### src/rtl/vga_pkg.sv
// Shared definitions for the VGA pixel output stage: default widths,
// visible-area geometry, the palette-init FSM states and a sync helper.
package vga_pkg;

  localparam int unsigned DEF_NUM_SRC  = 2;
  localparam int unsigned DEF_IDX_W    = 4;
  localparam int unsigned DEF_COLOR_W  = 6;
  localparam int unsigned DEF_CNT_W    = 10;
  localparam int unsigned DEF_H_ACTIVE = 640;
  localparam int unsigned DEF_V_ACTIVE = 480;

  typedef enum logic {
    ST_INIT = 1'b0,
    ST_RUN  = 1'b1
  } state_e;

  // Idle (deasserted) sync level: an active-low sync idles high.
  function automatic logic sync_idle(input logic active_low);
    return active_low;
  endfunction

endpackage

### src/rtl/vga_palette_ram.sv
// Colour palette: 2**IDX_W x COLOR_W, one write port, one synchronous
// read-first read port (same-address write+read returns the old entry).
// Ports: clk; we/waddr/wdata write port; raddr read address; rdata read data
// (registered, valid the cycle after raddr is presented).
module vga_palette_ram
  import vga_pkg::*;
#(
  parameter int unsigned IDX_W   = DEF_IDX_W,
  parameter int unsigned COLOR_W = DEF_COLOR_W
) (
  input  logic               clk,
  input  logic               we,
  input  logic [IDX_W-1:0]   waddr,
  input  logic [COLOR_W-1:0] wdata,
  input  logic [IDX_W-1:0]   raddr,
  output logic [COLOR_W-1:0] rdata
);

  localparam int unsigned DEPTH = 1 << IDX_W;

  logic [COLOR_W-1:0] mem_q [DEPTH];
  logic [COLOR_W-1:0] rdata_q;

  // Non-blocking read of mem_q alongside the write gives read-first behaviour.
  always_ff @(posedge clk) begin
    if (we) begin
      mem_q[waddr] <= wdata;
    end
    rdata_q <= mem_q[raddr];
  end

  assign rdata = rdata_q;

endmodule

### src/rtl/vga_pixel_mixer.sv
// Video output stage: picks one of NUM_SRC palette-index renderers (switching
// only at vblank start), looks the index up in a CPU-writable palette that is
// self-initialised after reset, overlays an optional debug border and delays
// the syncs so everything leaves the block aligned, 2 cycles after input.
// Ports: video_clk/reset (sync, active-high); hcount/vcount/active/hsync/vsync
// from the timing generator; src_index/src_valid per source; src_sel_req
// source request; pal_wr_* palette write port; border_en/border_color overlay;
// red/green/blue DAC outputs; hsync_out/vsync_out delayed syncs; active_sel,
// init_done, sel_error (sticky) status; frame_start pulse with pixel (0,0).
module vga_pixel_mixer
  import vga_pkg::*;
#(
  parameter int unsigned NUM_SRC         = DEF_NUM_SRC,
  parameter int unsigned IDX_W           = DEF_IDX_W,
  parameter int unsigned COLOR_W         = DEF_COLOR_W,
  parameter int unsigned CNT_W           = DEF_CNT_W,
  parameter int unsigned H_ACTIVE        = DEF_H_ACTIVE,
  parameter int unsigned V_ACTIVE        = DEF_V_ACTIVE,
  parameter bit          SYNC_ACTIVE_LOW = 1'b1,
  localparam int unsigned SEL_W          = (NUM_SRC > 1) ? $clog2(NUM_SRC) : 1,
  localparam int unsigned CH             = COLOR_W / 3
) (
  input  logic                     video_clk,
  input  logic                     reset,
  input  logic [CNT_W-1:0]         hcount_in,
  input  logic [CNT_W-1:0]         vcount_in,
  input  logic                     display_active_in,
  input  logic                     hsync_in,
  input  logic                     vsync_in,
  input  logic [NUM_SRC*IDX_W-1:0] src_index,
  input  logic [NUM_SRC-1:0]       src_valid,
  input  logic [SEL_W-1:0]         src_sel_req,
  input  logic                     pal_wr_en,
  input  logic [IDX_W-1:0]         pal_wr_addr,
  input  logic [COLOR_W-1:0]       pal_wr_data,
  input  logic                     border_en,
  input  logic [COLOR_W-1:0]       border_color,
  output logic [CH-1:0]            red,
  output logic [CH-1:0]            green,
  output logic [CH-1:0]            blue,
  output logic                     hsync_out,
  output logic                     vsync_out,
  output logic [SEL_W-1:0]         active_sel,
  output logic                     init_done,
  output logic                     sel_error,
  output logic                     frame_start
);

  localparam logic SYNC_IDLE = sync_idle(SYNC_ACTIVE_LOW);

  state_e             state_q, state_d;
  logic [IDX_W-1:0]   cnt_q, cnt_d;
  logic               init_done_q, init_done_d;
  logic [SEL_W-1:0]   sel_q, sel_d;
  logic               sel_err_q, sel_err_d;
  // S1
  logic               run1_q, run1_d;
  logic               act1_q, act1_d;
  logic               ovl1_q, ovl1_d;
  logic [COLOR_W-1:0] ovl_col1_q, ovl_col1_d;
  logic               org1_q, org1_d;
  logic               hs1_q, hs1_d;
  logic               vs1_q, vs1_d;
  // S2
  logic [COLOR_W-1:0] rgb_q, rgb_d;
  logic               hs2_q, hs2_d;
  logic               vs2_q, vs2_d;
  logic               fs_q, fs_d;

  logic               pal_we;
  logic [IDX_W-1:0]   pal_waddr;
  logic [COLOR_W-1:0] pal_wdata;
  logic [IDX_W-1:0]   pal_raddr;
  logic [COLOR_W-1:0] pal_rdata;
  logic               vblank_start;
  logic               border_hit;

  // Init FSM: walk every palette address once, then run forever.
  always_comb begin
    state_d = state_q;
    cnt_d   = cnt_q;
    if (state_q == ST_INIT) begin
      cnt_d = cnt_q + IDX_W'(1);
      if (cnt_q == {IDX_W{1'b1}}) begin
        state_d = ST_RUN;
      end
    end
    init_done_d = (state_d == ST_RUN);
  end

  // Palette write port: init walk owns it until the FSM reaches RUN.
  always_comb begin
    if (state_q == ST_INIT) begin
      pal_we    = 1'b1;
      pal_waddr = cnt_q;
      pal_wdata = COLOR_W'(cnt_q);
    end else begin
      pal_we    = pal_wr_en;
      pal_waddr = pal_wr_addr;
      pal_wdata = pal_wr_data;
    end
  end

  // Source select latch, updated only on the first vblank pixel.
  always_comb begin
    vblank_start = (hcount_in == '0) && (vcount_in == CNT_W'(V_ACTIVE));
    sel_d        = sel_q;
    sel_err_d    = sel_err_q;
    if (vblank_start) begin
      if (32'(src_sel_req) < NUM_SRC) begin
        sel_d = src_sel_req;
      end else begin
        sel_err_d = 1'b1;
      end
    end
  end

  // S1: the palette is addressed with the not-yet-registered index so its
  // read register lines up with the other S1 flags.
  always_comb begin
    pal_raddr = '0;
    for (int s = 0; s < NUM_SRC; s++) begin
      if (sel_q == SEL_W'(s) && src_valid[s]) begin
        pal_raddr = src_index[s*IDX_W +: IDX_W];
      end
    end
    border_hit = (hcount_in == '0) || (hcount_in == CNT_W'(H_ACTIVE - 1)) ||
                 (vcount_in == '0) || (vcount_in == CNT_W'(V_ACTIVE - 1));
    run1_d     = (state_q == ST_RUN);
    act1_d     = display_active_in;
    ovl1_d     = border_en && border_hit;
    ovl_col1_d = border_color;
    org1_d     = (hcount_in == '0) && (vcount_in == '0);
    hs1_d      = hsync_in;
    vs1_d      = vsync_in;
  end

  // S2: final colour mux; pixels captured during INIT stay black.
  always_comb begin
    if (!run1_q || !act1_q) begin
      rgb_d = '0;
    end else if (ovl1_q) begin
      rgb_d = ovl_col1_q;
    end else begin
      rgb_d = pal_rdata;
    end
    hs2_d = hs1_q;
    vs2_d = vs1_q;
    fs_d  = org1_q;
  end

  always_ff @(posedge video_clk) begin
    if (reset) begin
      state_q     <= ST_INIT;
      cnt_q       <= '0;
      init_done_q <= 1'b0;
      sel_q       <= '0;
      sel_err_q   <= 1'b0;
      run1_q      <= 1'b0;
      act1_q      <= 1'b0;
      ovl1_q      <= 1'b0;
      ovl_col1_q  <= '0;
      org1_q      <= 1'b0;
      hs1_q       <= SYNC_IDLE;
      vs1_q       <= SYNC_IDLE;
      rgb_q       <= '0;
      hs2_q       <= SYNC_IDLE;
      vs2_q       <= SYNC_IDLE;
      fs_q        <= 1'b0;
    end else begin
      state_q     <= state_d;
      cnt_q       <= cnt_d;
      init_done_q <= init_done_d;
      sel_q       <= sel_d;
      sel_err_q   <= sel_err_d;
      run1_q      <= run1_d;
      act1_q      <= act1_d;
      ovl1_q      <= ovl1_d;
      ovl_col1_q  <= ovl_col1_d;
      org1_q      <= org1_d;
      hs1_q       <= hs1_d;
      vs1_q       <= vs1_d;
      rgb_q       <= rgb_d;
      hs2_q       <= hs2_d;
      vs2_q       <= vs2_d;
      fs_q        <= fs_d;
    end
  end

  vga_palette_ram #(
    .IDX_W   (IDX_W),
    .COLOR_W (COLOR_W)
  ) u_palette (
    .clk   (video_clk),
    .we    (pal_we),
    .waddr (pal_waddr),
    .wdata (pal_wdata),
    .raddr (pal_raddr),
    .rdata (pal_rdata)
  );

  assign red         = rgb_q[COLOR_W-1 -: CH];
  assign green       = rgb_q[2*CH-1 -: CH];
  assign blue        = rgb_q[CH-1:0];
  assign hsync_out   = hs2_q;
  assign vsync_out   = vs2_q;
  assign active_sel  = sel_q;
  assign init_done   = init_done_q;
  assign sel_error   = sel_err_q;
  assign frame_start = fs_q;

endmodule

### config.mk
export PLATFORM = asap7
export DESIGN_NAME = vga_pixel_mixer
export DESIGN_NICKNAME = d
export VERILOG_FILES = /design/src/rtl/vga_pkg.sv /design/src/rtl/vga_palette_ram.sv /design/src/rtl/vga_pixel_mixer.sv
export SDC_FILE = /design/constraint.sdc
export NUM_CORES = 1
export LEC_CHECK = 0
export ABC_AREA = 1
export BUFFER_PORTS_ARGS = -buffer_cell BUFx3_ASAP7_75t_R
export CAP_MARGIN = 20
export CORE_MARGIN = 2.5
export CORE_UTILIZATION = 40
export CORNER = TC
export DETAILED_ROUTE_END_ITERATION = 10
export SYNTH_ARGS = -nofsm -noshare
export SYNTH_HDL_FRONTEND = slang
export SYNTH_HIERARCHICAL = 1
export SYNTH_MINIMUM_KEEP_SIZE = 0
export SYNTH_SLANG_ARGS = --single-unit
### constraint.sdc
# times in ps, capacitances in fF
create_clock -name video_clk -period 300 [get_ports video_clk]
set_input_delay 45 -clock video_clk [delete_from_list [all_inputs] [get_ports video_clk]]
set_output_delay 45 -clock video_clk [all_outputs]
set_load 2 [all_outputs]
==> results by group, run 1 <==
Power
  – Internal cell power: about 1.2 mW
  – Switch share: 0.277
  – Maximum VDD drop: between 0.004 and 0.005 V
  – Net load switching power: between 0.4 and 0.5 mW
  – Clk pwr share: 0.358
  – Combinational share of power: 0.195
  – Lkg Pwr: between 100 and 150 nW
  – Final total power: between 1.5 and 2 mW
  – Seq pwr share: 0.446
  – Pwr/cell area: roughly 15000 mW/mm^2

Synthesis
  – #FFs+latches synth: 129
  – Synthesized instance count: between 700 and 800
  – Async set or reset register ratio after synthesis: 0
  – Syn avg cell area: ~0.13 sq um
  – Most common flop cell mapped by yosys: DFFHQNx1
  – Synthesized area: roughly 95 sq um
  – Yosys warns: 33
  – Register area share after synthesis: 0.397
  – Synth cell types: 32
  – Net count after synthesis: between 700 and 800

Floorplanning
  – Ports: 66
  – Die Width: between 20 and 25 um
  – Die Ht: 20.4 um
  – Rows: 56
  – Die Area: just over 400 sq um
  – Placeable Area: 232 sq um
  – Initial Util: 0.408

Timing
  – Worst Tran Pin Value: roughly 110 ps
  – Final slew viol count: 0
  – RSZ-0062 raised after global routing: yes
  – Fin worst setup slack: 9.73 ps
  – Clock Skews: 6.66 ps
  – Tcrit/Tclk final: 0.968
  – Final setup fails: 0
  – Slew margin rel.: 0.650
  – Final min period: 290 ps
  – Achievable Freq: 3450 MHz
  – WHS: 4.69 ps
  – Final TNS setup: 0 ps
  – Fin. Hold Viols: 0

Critical path
  – Kind of critical path: flip-flop to flip-flop
  – Critical Path, Cell by Cell: INVx4 > NOR2x1 > AO21x1 > BUFx3 > AND3x4 > NAND2x2 > OA21x2
  – CP arrival: around 360 ps
  – Crit path largest cell delay: around 63 ps
  – Worst setup SP type: flip-flop
  – Delay-heaviest family, CP: simple AND/OR/NAND/NOR gates
  – CP Capture Type: flip-flop
  – CP max FO: 17
  – CP Buf/Inv Count: 2
  – Worst Path Required: between 300 and 400 ps
  – Worst reg-to-reg setup slack: 10 ps
  – CP max-delay cell: DFFHQNx1

Route
  – Initial DRC count: between 90 and 100
  – Via count: roughly 6300
  – DRC Markers: 0
  – TritonRoute pass-1 iters: 5
  – Routed WL per cell: ~2.2 um
  – Via/cell ratio: 6.74
  – Final WL: 2040 um
  – ANT nets after route: 0

Cells and area
  – Ratio of cells with drive above 1 in the final layout: 0.366
  – P&R area growth vs syn: 15.0%
  – Fin nets: around 860
  – Final Util: 0.470
  – Antenna diodes: 0

Global routing
  – M2 Usage GRT: 0.142
  – GRT Util Overall: 0.0596
  – First-pass GRT wire length: 3110 um
  – Largest net degree at the start of global routing: 24
  – GRT M3 Usage: 0.111
  – Number of global-route vias before repair: 5829
  – Routing usage on M4: 0.0173
  – Busiest grt layer: M2
  – Total grt overflow: 0

CTS
  – Max clock buf depth: 2
  – Worst-Skew Late Latency: ~85 ps
  – Cts bufs inserted: 17
  – CTS clk-pin slew, worst paths: ~16 ps
  – CTS tree: done
  – Clock sink total: ~130
  – H-tree Lvls: 4
  – Clock Root Buffer: BUFx4

Place
  – GP Congestion: about 0.55
  – Dpl hpwl: roughly 1500 um
  – Port-buffer cells: 64
  – Place WS: 12.4 ps

Min path
  – HP Class: input pin to flip-flop

Run status
  – Status: complete, no violations

Job
  – Max-Cap Viols: 0
final cells by class:
type                       count  area, sq um
timing repair buffer         117         10.7
multi-input combinational    495         49.4
clock inverter                12         1.33
sequential                   129         37.6
fill                        1178          123
tap                          112         3.27
inverter                      46         2.17
clock buffer                  20         4.45
tie                            1       0.0437
tightest hold or removal path: stages:
cell     delay [ps]
BUFx2            15
BUFx3            17
NAND3x1          14
AOI21x1          11
cells by family after synthesis:
group	Yosys count	share of synthesized area
flops	129	0.397
compound gates	222	0.250
other cells	1	0.000462
simple gates	273	0.271
buf+inv	92	0.0811
routing by layer:
| metal | part of all wire | routed length [um] |
|---|---|---|
| M7 | 0 | 0 |
| M6 | 0 | 0 |
| M5 | 0.055 | 112 |
| M4 | 0.074 | 150 |
| M3 | 0.45 | 925 |
| M2 | 0.42 | 848 |
cell usage after synthesis, types with 6 or more instances:
library cell / n / share of area
NAND2x1: 154 / 0.14
BUFx6f: 16 / 0.025
BUFx2: 11 / 0.0085
INVx1: 40 / 0.018
AND2x2: 30 / 0.028
DFFHQNx1: 129 / 0.40
OAI21x1: 25 / 0.031
NOR2x1: 49 / 0.045
AOI21x1: 72 / 0.089
OA21x2: 87 / 0.094
AND3x1: 6 / 0.0055
AO21x1: 33 / 0.030
BUFx3: 9 / 0.0083
NAND2x2: 12 / 0.018
BUFx4f: 6 / 0.0074
sequential cells by signal, indices dropped and copies added, names as in the netlist, 4 cells and up:
| name | flops |
|---|---|
| u_palette/rdata | 6 |
| rgb_q | 6 |
| ovl_col1_q | 6 |
| cnt_q | 4 |
| u_palette/mem_q | 96 |
worst paths after layout:
kind / startpoint / to / depth (start not counted)
worst min register to register: fs_d / frame_start / 1
worst min-delay path: src_sel_req / active_sel / 4
worst max-delay path: init_done / u_palette/mem_q[14][5] / 7
worst max register to register: init_done / u_palette/mem_q[14][5] / 7
through the flow:
step,area [sq um],cells
6_report,109,932
5_1_grt,109,932
4_1_cts,109,932
3_5_place_dp,101,877
3_3_place_gp,101,877
2_1_floorplan,94.7,717
layout by cell type, fill, tap and decap left out, types with 3 or more instances in the layout:
master | synthesis | routed
AO21x1 | 33 | 32
INVx1 | 40 | 40
BUFx2 | 11 | 23
OR2x2 | 4 | 4
AOI21x1 | 72 | 72
AND3x4 | 4 | 4
AND3x1 | 6 | 6
DFFHQNx1 | 129 | 129
NAND3x1 | 3 | 3
OA21x2 | 87 | 87
AND2x2 | 30 | 30
NOR2x1 | 49 | 49
INVx3 | 1 | 6
NAND2x2 | 12 | 12
OAI21x1 | 25 | 25
INVx5 | 0 | 4
NOR3x1 | 3 | 3
NAND2x1 | 154 | 154
INVx2 | 3 | 3
BUFx10 | 0 | 17
BUFx3 | 9 | 81
BUFx6f | 16 | 13
power by group through the flow:
stage	Sequential, mW	Clock (mW)	Combinational [mW]
after floorplan	0.723	0	0.268
after global placement	0.728	0	0.304
after detailed placement	0.728	0	0.306
after CTS	0.713	0.576	0.313
after global routing	0.717	0.594	0.327
final	0.713	0.572	0.312
repair_timing:
| item | CTS | global route |
|---|---|---|
| setup endpoints to repair | 0 | 7 |
| hold endpoints to repair | 15 | 0 |
| hold buffers | 23 | 0 |
| gates resized for setup | 0 | 0 |
| setup buffers | 0 | 0 |
No activity file was read; power rests on OpenSTA's default activity.
==> run 2, diff against run 1 <==
--- a/config.mk
+++ b/config.mk
@@ -8,12 +8,13 @@
 export ABC_AREA = 1
 export BUFFER_PORTS_ARGS = -buffer_cell BUFx3_ASAP7_75t_R
 export CAP_MARGIN = 20
+export CELL_PAD_IN_SITES_DETAIL_PLACEMENT = 0
+export CELL_PAD_IN_SITES_GLOBAL_PLACEMENT = 1
 export CORE_MARGIN = 2.5
 export CORE_UTILIZATION = 40
 export CORNER = TC
 export DETAILED_ROUTE_END_ITERATION = 10
+export PLACE_DENSITY_LB_ADDON = 0.1
 export SYNTH_ARGS = -nofsm -noshare
 export SYNTH_HDL_FRONTEND = slang
-export SYNTH_HIERARCHICAL = 1
-export SYNTH_MINIMUM_KEEP_SIZE = 0
 export SYNTH_SLANG_ARGS = --single-unit
==> results by group, run 2 <==
CTS
  – Worst-Skew Late Latency: a little under 90 ps
  – Cts bufs inserted: 17
  – Max clock buf depth: 2
  – CTS clk-pin slew, worst paths: 18 ps
  – H-tree Lvls: 4
  – Clock sink total: 129
  – CTS tree: done
  – Clock Root Buffer: BUFx4

Cells and area
  – Top reg by flops: u_palette.mem_q
  – Area occupied by multi-input gates: around 54 sq um
  – Fillcell total: between 1000 and 1500
  – P&R area growth vs syn: 19.5%
  – Most common cell after layout, fill and taps aside: DFFHQNx1
  – Non-filler instance count after layout: roughly 1000
  – Antenna diodes: 0
  – Final Util: 0.491
  – Most frequent cells in the layout: 128 x DFFHQNx1, 120 x OAI21x1, 100 x BUFx3
  – Max reg flops: 96
  – Cell area after layout: ~120 sq um
  – Fin nets: between 900 and 1000
  – Register area: ~38 sq um
  – Ratio of cells with drive above 1 in the final layout: 0.288

Timing
  – Fin. Hold Viols: 0
  – WHS: 5.36 ps
  – Tcrit/Tclk final: 0.979
  – Achievable Freq: 3410 MHz
  – Final setup fails: 0
  – Fin worst setup slack: about 6.3 ps
  – Final TNS setup: 0 ps
  – Clock Skews: between 6 and 7 ps
  – Worst Tran Pin Value: about 130 ps
  – Slew margin rel.: 0.585
  – Final min period: 294 ps
  – RSZ-0062 raised after global routing: no
  – Final slew viol count: 0

Min path
  – Hold_sp: reset
  – Worst Hold Depth: 4
  – Sink of the worst hold path: cnt_q[0]
  – HP Class: input pin to flip-flop

Global routing
  – GRT Util Overall: 0.0645
  – Total grt overflow: 0
  – First-pass GRT wire length: between 3000 and 4000 um
  – Number of global-route vias before repair: around 6300
  – Largest net degree at the start of global routing: a little over 40

Floorplanning
  – Initial Util: 0.411
  – Die Width: roughly 21 um
  – Die Area: about 430 sq um
  – Ports: 66
  – Rows: between 50 and 60
  – Placeable Area: 241 sq um
  – Die Ht: just over 20 um

Critical path
  – Kind of critical path: flip-flop to flip-flop
  – CP Capture Type: flip-flop
  – Worst reg-to-reg setup slack: roughly 6.3 ps
  – Worst setup SP type: flip-flop
  – R2R cell count: 8
  – Worst r2r src: active_sel
  – Worst Path Required: 378 ps
  – Reg2reg end: u_palette.rdata[5]
  – CP arrival: approximately 370 ps
  – CP max FO: 40

Route
  – Routed WL per cell: 2.27 um
  – ANT nets after route: 0
  – DRC Markers: 0
  – Via/cell ratio: between 6 and 7
  – Initial DRC count: ~110
  – TritonRoute pass-1 iters: 4
  – Via count: 6785
  – Final WL: ~2300 um

Synthesis
  – Synthesized area: 99.1 sq um
  – Synthesized instance count: 762
  – Yosys top cell by area: DFFHQNx1
  – Syn avg cell area: 0.130 sq um
  – Async set or reset register ratio after synthesis: 0
  – Dominant cells by area after synthesis: DFFHQNx1 38%, OAI21x1 14%, AOI21x1 8.7%, NAND2x1 7.2%, NOR2x1 6.6%
  – Commonest cells post-synth: 129 x DFFHQNx1, 120 x OAI21x1, 81 x NAND2x1, 75 x NOR2x1, 74 x AOI21x1
  – Most common flop cell mapped by yosys: DFFHQNx1
  – Top cell type's share of synthesized area: 0.380
  – Yosys warns: 1
  – Synth cell types: 33
  – Net count after synthesis: ~820
  – Register area share after synthesis: 0.380
  – #FFs+latches synth: approximately 130
  – Cell with the most instances after synthesis: DFFHQNx1

Place
  – DP Area: between 100 and 150 sq um
  – Port-buffer cells: 64
  – Place WS: 2.07 ps
  – GP Congestion: ~0.56
  – Dpl hpwl: 1710 um
  – Placed Cells: between 900 and 1000

Power
  – Lkg Pwr: ~110 nW
  – Final total power: roughly 1.5 mW
  – Pwr/cell area: about 12000 mW/mm^2
  – Maximum VDD drop: ~0.0047 V

Run status
  – Status: complete, no violations

Job
  – Max-Cap Viols: 0
[run 2: critical path, cell delays in order, from the launching register on]
cell      delay, ps
DFFHQNx2         70
NAND3x1          24
BUFx6f           43
NAND3x1          47
OAI21x1          19
AOI21x1          17
NAND2x1          16
NAND2x1          15
NAND2x1          10
[run 2: how the worst max path moves through the flow]
stage	from	to	slack, ps	cells past startpoint
2_1_floorplan	init_done	u_palette.mem_q[3][2]	6	9
3_3_place_gp	init_done	u_palette.mem_q[13][2]	4	9
3_5_place_dp	init_done	u_palette.mem_q[13][2]	2	9
4_1_cts	init_done	u_palette.mem_q[13][2]	2	9
5_1_grt	init_done	u_palette.mem_q[13][2]	0.8	9
6_report	active_sel	u_palette.rdata[5]	6	8
[run 2: repair_timing]
action	CTS	global route
setup endpoints to repair	1	49
pin swaps	1	1
hold endpoints to repair	15	1
setup buffers	1	5
gates resized for setup	0	3
cloned	0	1
hold buffers	27	1
[run 2: layout make-up]
cell class                 count  area share
clock inverter                14      0.0259
sequential                   129       0.318
tie                            1    0.000370
timing repair buffer         144       0.112
clock buffer                  18      0.0322
inverter                      69      0.0266
multi-input combinational    517       0.457
timing repair inverter         1    0.000493
tap                          114      0.0281
[run 2: layer usage]
metal | GRT usage | vias to the layer above | wire [um]
M1 | - | 2736 | -
M7 | 0 | - | 0
M5 | 0.0208 | 0 | 82
M3 | 0.122 | 235 | 1070
M4 | 0.0201 | 53 | 144
M6 | 0 | 0 | 0
M2 | 0.151 | 3761 | 989
[run 2: power breakdown]
| group | internal (mW) | switching [mW] | leakage [nW] |
|---|---|---|---|
| Sequential | 0.588 | 0.0319 | 28.5 |
| Combinational | 0.114 | 0.141 | 73.9 |
| Clock | 0.306 | 0.278 | 8.25 |
| Total | 1.01 | 0.451 | 111 |
[run 2: cell families (layout without fill, tap and decap cells)]
kind of cell	Yosys count	count (layout)	synth area share
buffers and inverters	115	246	0.0743
flip-flops	129	129	0.380
AND/OR/NAND/NOR	231	231	0.231
other	1	1	0.000442
AO/OA/AOI/OAI	286	286	0.314
==> run 3, diff against run 2 <==
--- a/config.mk
+++ b/config.mk
@@ -13,8 +13,10 @@
 export CORE_MARGIN = 2.5
 export CORE_UTILIZATION = 40
 export CORNER = TC
+export CTS_CLUSTER_SIZE = 40
 export DETAILED_ROUTE_END_ITERATION = 10
 export PLACE_DENSITY_LB_ADDON = 0.1
+export SKIP_LAST_GASP = 1
 export SYNTH_ARGS = -nofsm -noshare
 export SYNTH_HDL_FRONTEND = slang
 export SYNTH_SLANG_ARGS = --single-unit
==> constraint.sdc (replaced) <==
# times in ps, capacitances in fF
create_clock -name video_clk -period 370 [get_ports video_clk]
set_input_delay 55.5 -clock video_clk [delete_from_list [all_inputs] [get_ports video_clk]]
set_output_delay 55.5 -clock video_clk [all_outputs]
set_load 2 [all_outputs]
==> results by group, run 3 (synthesis gave the netlist of run 2 again) <==
Global routing
  – Largest net degree at the start of global routing: 49
  – Number of global-route vias before repair: 6155
  – M2 Usage GRT: 0.145
  – GRT Util Overall: 0.0613
  – GRT M3 Usage: 0.115
  – Busiest grt layer: M2
  – Total grt overflow: 0
  – Routing usage on M4: 0.0200
  – First-pass GRT wire length: 3350 um

Timing
  – Fin. Hold Viols: 0
  – Achievable Freq: 2870 MHz
  – Final min period: approximately 350 ps
  – Slew margin rel.: 0.254
  – Final setup fails: 0
  – Final slew viol count: 0
  – Worst Tran Pin Value: approximately 240 ps
  – Tcrit/Tclk final: 0.943
  – RSZ-0062 raised after global routing: no
  – Final TNS setup: 0 ps
  – Clock Skews: about 6.7 ps

Critical path
  – Worst setup SP type: flip-flop
  – CP Capture Type: flip-flop
  – End point of the critical path: u_palette.mem_q[3][5]
  – Reg2reg end: u_palette.mem_q[3][5]
  – Worst r2r src: init_done
  – Crit. Startpoint: init_done
  – CP arrival: about 430 ps
  – Worst reg-to-reg setup slack: 21 ps
  – Kind of critical path: flip-flop to flip-flop
  – Worst Path Required: 448 ps
  – CP max FO: 21
  – R2R cell count: 8

Power
  – Maximum VDD drop: roughly 0.0035 V
  – Final total power: between 1 and 1.5 mW
  – Pwr/cell area: between 10000 and 15000 mW/mm^2
  – Lkg Pwr: 102 nW

Route
  – DRC Markers: 0
  – ANT nets after route: 0
  – TritonRoute pass-1 iters: 2
  – Final WL: 2170 um
  – Via count: approximately 6500
  – Routed WL per cell: ~2.3 um
  – Via/cell ratio: between 6 and 7
  – Initial DRC count: between 100 and 150

Cells and area
  – Top reg by flops: u_palette.mem_q
  – Max reg flops: between 90 and 100
  – Fin nets: 887
  – Fillcell total: roughly 1200
  – Most common cell after layout, fill and taps aside: DFFHQNx1
  – P&R area growth vs syn: 15.6%
  – Ratio of cells with drive above 1 in the final layout: 0.247
  – Most frequent cells in the layout: 129 x DFFHQNx1, 120 x OAI21x1, 81 x NAND2x1
  – Antenna diodes: 0
  – Register area: roughly 38 sq um
  – Area occupied by multi-input gates: 54.0 sq um

Min path
  – Hold_sp: reset
  – HP Class: input pin to flip-flop

CTS
  – Clock Root Buffer: BUFx4
  – Worst-Skew Late Latency: approximately 86 ps
  – Clock sink total: between 100 and 150
  – Max clock buf depth: 2
  – CTS tree: done
  – Setup bufs post-CTS: 0
  – H-tree Lvls: 4
  – Resize count post-CTS: 0
  – CTS clk-pin slew, worst paths: between 15 and 20 ps
  – Cts bufs inserted: 17
  – CTS Hold Bufs: 12

Place
  – Port-buffer cells: 64
  – Dpl hpwl: ~1600 um
  – GP Congestion: 0.548

Floorplanning
  – Die Area: between 400 and 500 sq um
  – Rows: 57
  – Die Ht: 20.7 um
  – Placeable Area: around 240 sq um
  – Ports: 66
  – Initial Util: 0.411
  – Die Width: 20.7 um

Run status
  – Status: complete, no violations

Job
  – Max-Cap Viols: 0
## run 3: cell count changes in the layout (fill, tap and decap cells not counted), moves of 2 or more
cell | before | now
BUFx10 | 16 | 18
BUFx2 | 28 | 18
BUFx24 | 1 | 3
BUFx3 | 100 | 75
BUFx6f | 15 | 3
CKINVDCx5p33 | 0 | 4
INVx8 | 3 | 1
## run 3: worst min-delay path by stage
stage	end	slack (ps)	cells after the start
after global routing	act1_q	0.6	3
after global placement	hsync_out	46	1
final	frame_start	5	3
after CTS	ovl_col1_q[4]	3	3
after floorplan	hsync_out	46	1
after detailed placement	vsync_out	47	1
## run 3: layout make-up
class,count,area share
Clock buffer,20,0.0409
Clock inverter,12,0.0256
Inverter,69,0.0274
Multi-Input combinational cell,517,0.472
Sequential cell,129,0.329
Tap cell,114,0.0290
Tie cell,1,0.000382
Timing Repair Buffer,98,0.0762
## run 3: layer usage
metal | vias up | wire length, um
M5 | 0 | 76
M6 | 0 | 0
M4 | 57 | 148
M2 | 3583 | 935
M1 | 2641 | -
M3 | 263 | 1010
M7 | - | 0
## run 3: stage by stage
stage	hold slack, ps	setup WS (ps)	instances	util	cell area (sq um)
floorplan	45.7	76.3	762	-	99.1
global placement	46.1	35.7	909	0.437	105
detailed placement	46.8	31.3	910	0.438	106
CTS	2.66	23.7	954	0.473	114
global route	0.609	3.22	960	0.475	114
finish	5.42	21.0	960	0.475	114
## run 3: report_power, final
group | internal [mW] | switching, mW
clock | 0.294 | 0.213
sequential | 0.477 | 0.0252
combinational | 0.0860 | 0.113
total | 0.858 | 0.351
## run 3: worst max-delay path, cell delays in order, from the launching register on
cell	delay, ps
DFFHQNx1	74
INVx4	37
NOR2x2	24
AO21x2	39
INVx2	18
NOR2x2	43
NAND2x2	52
NOR2x1	18
AO21x1	26
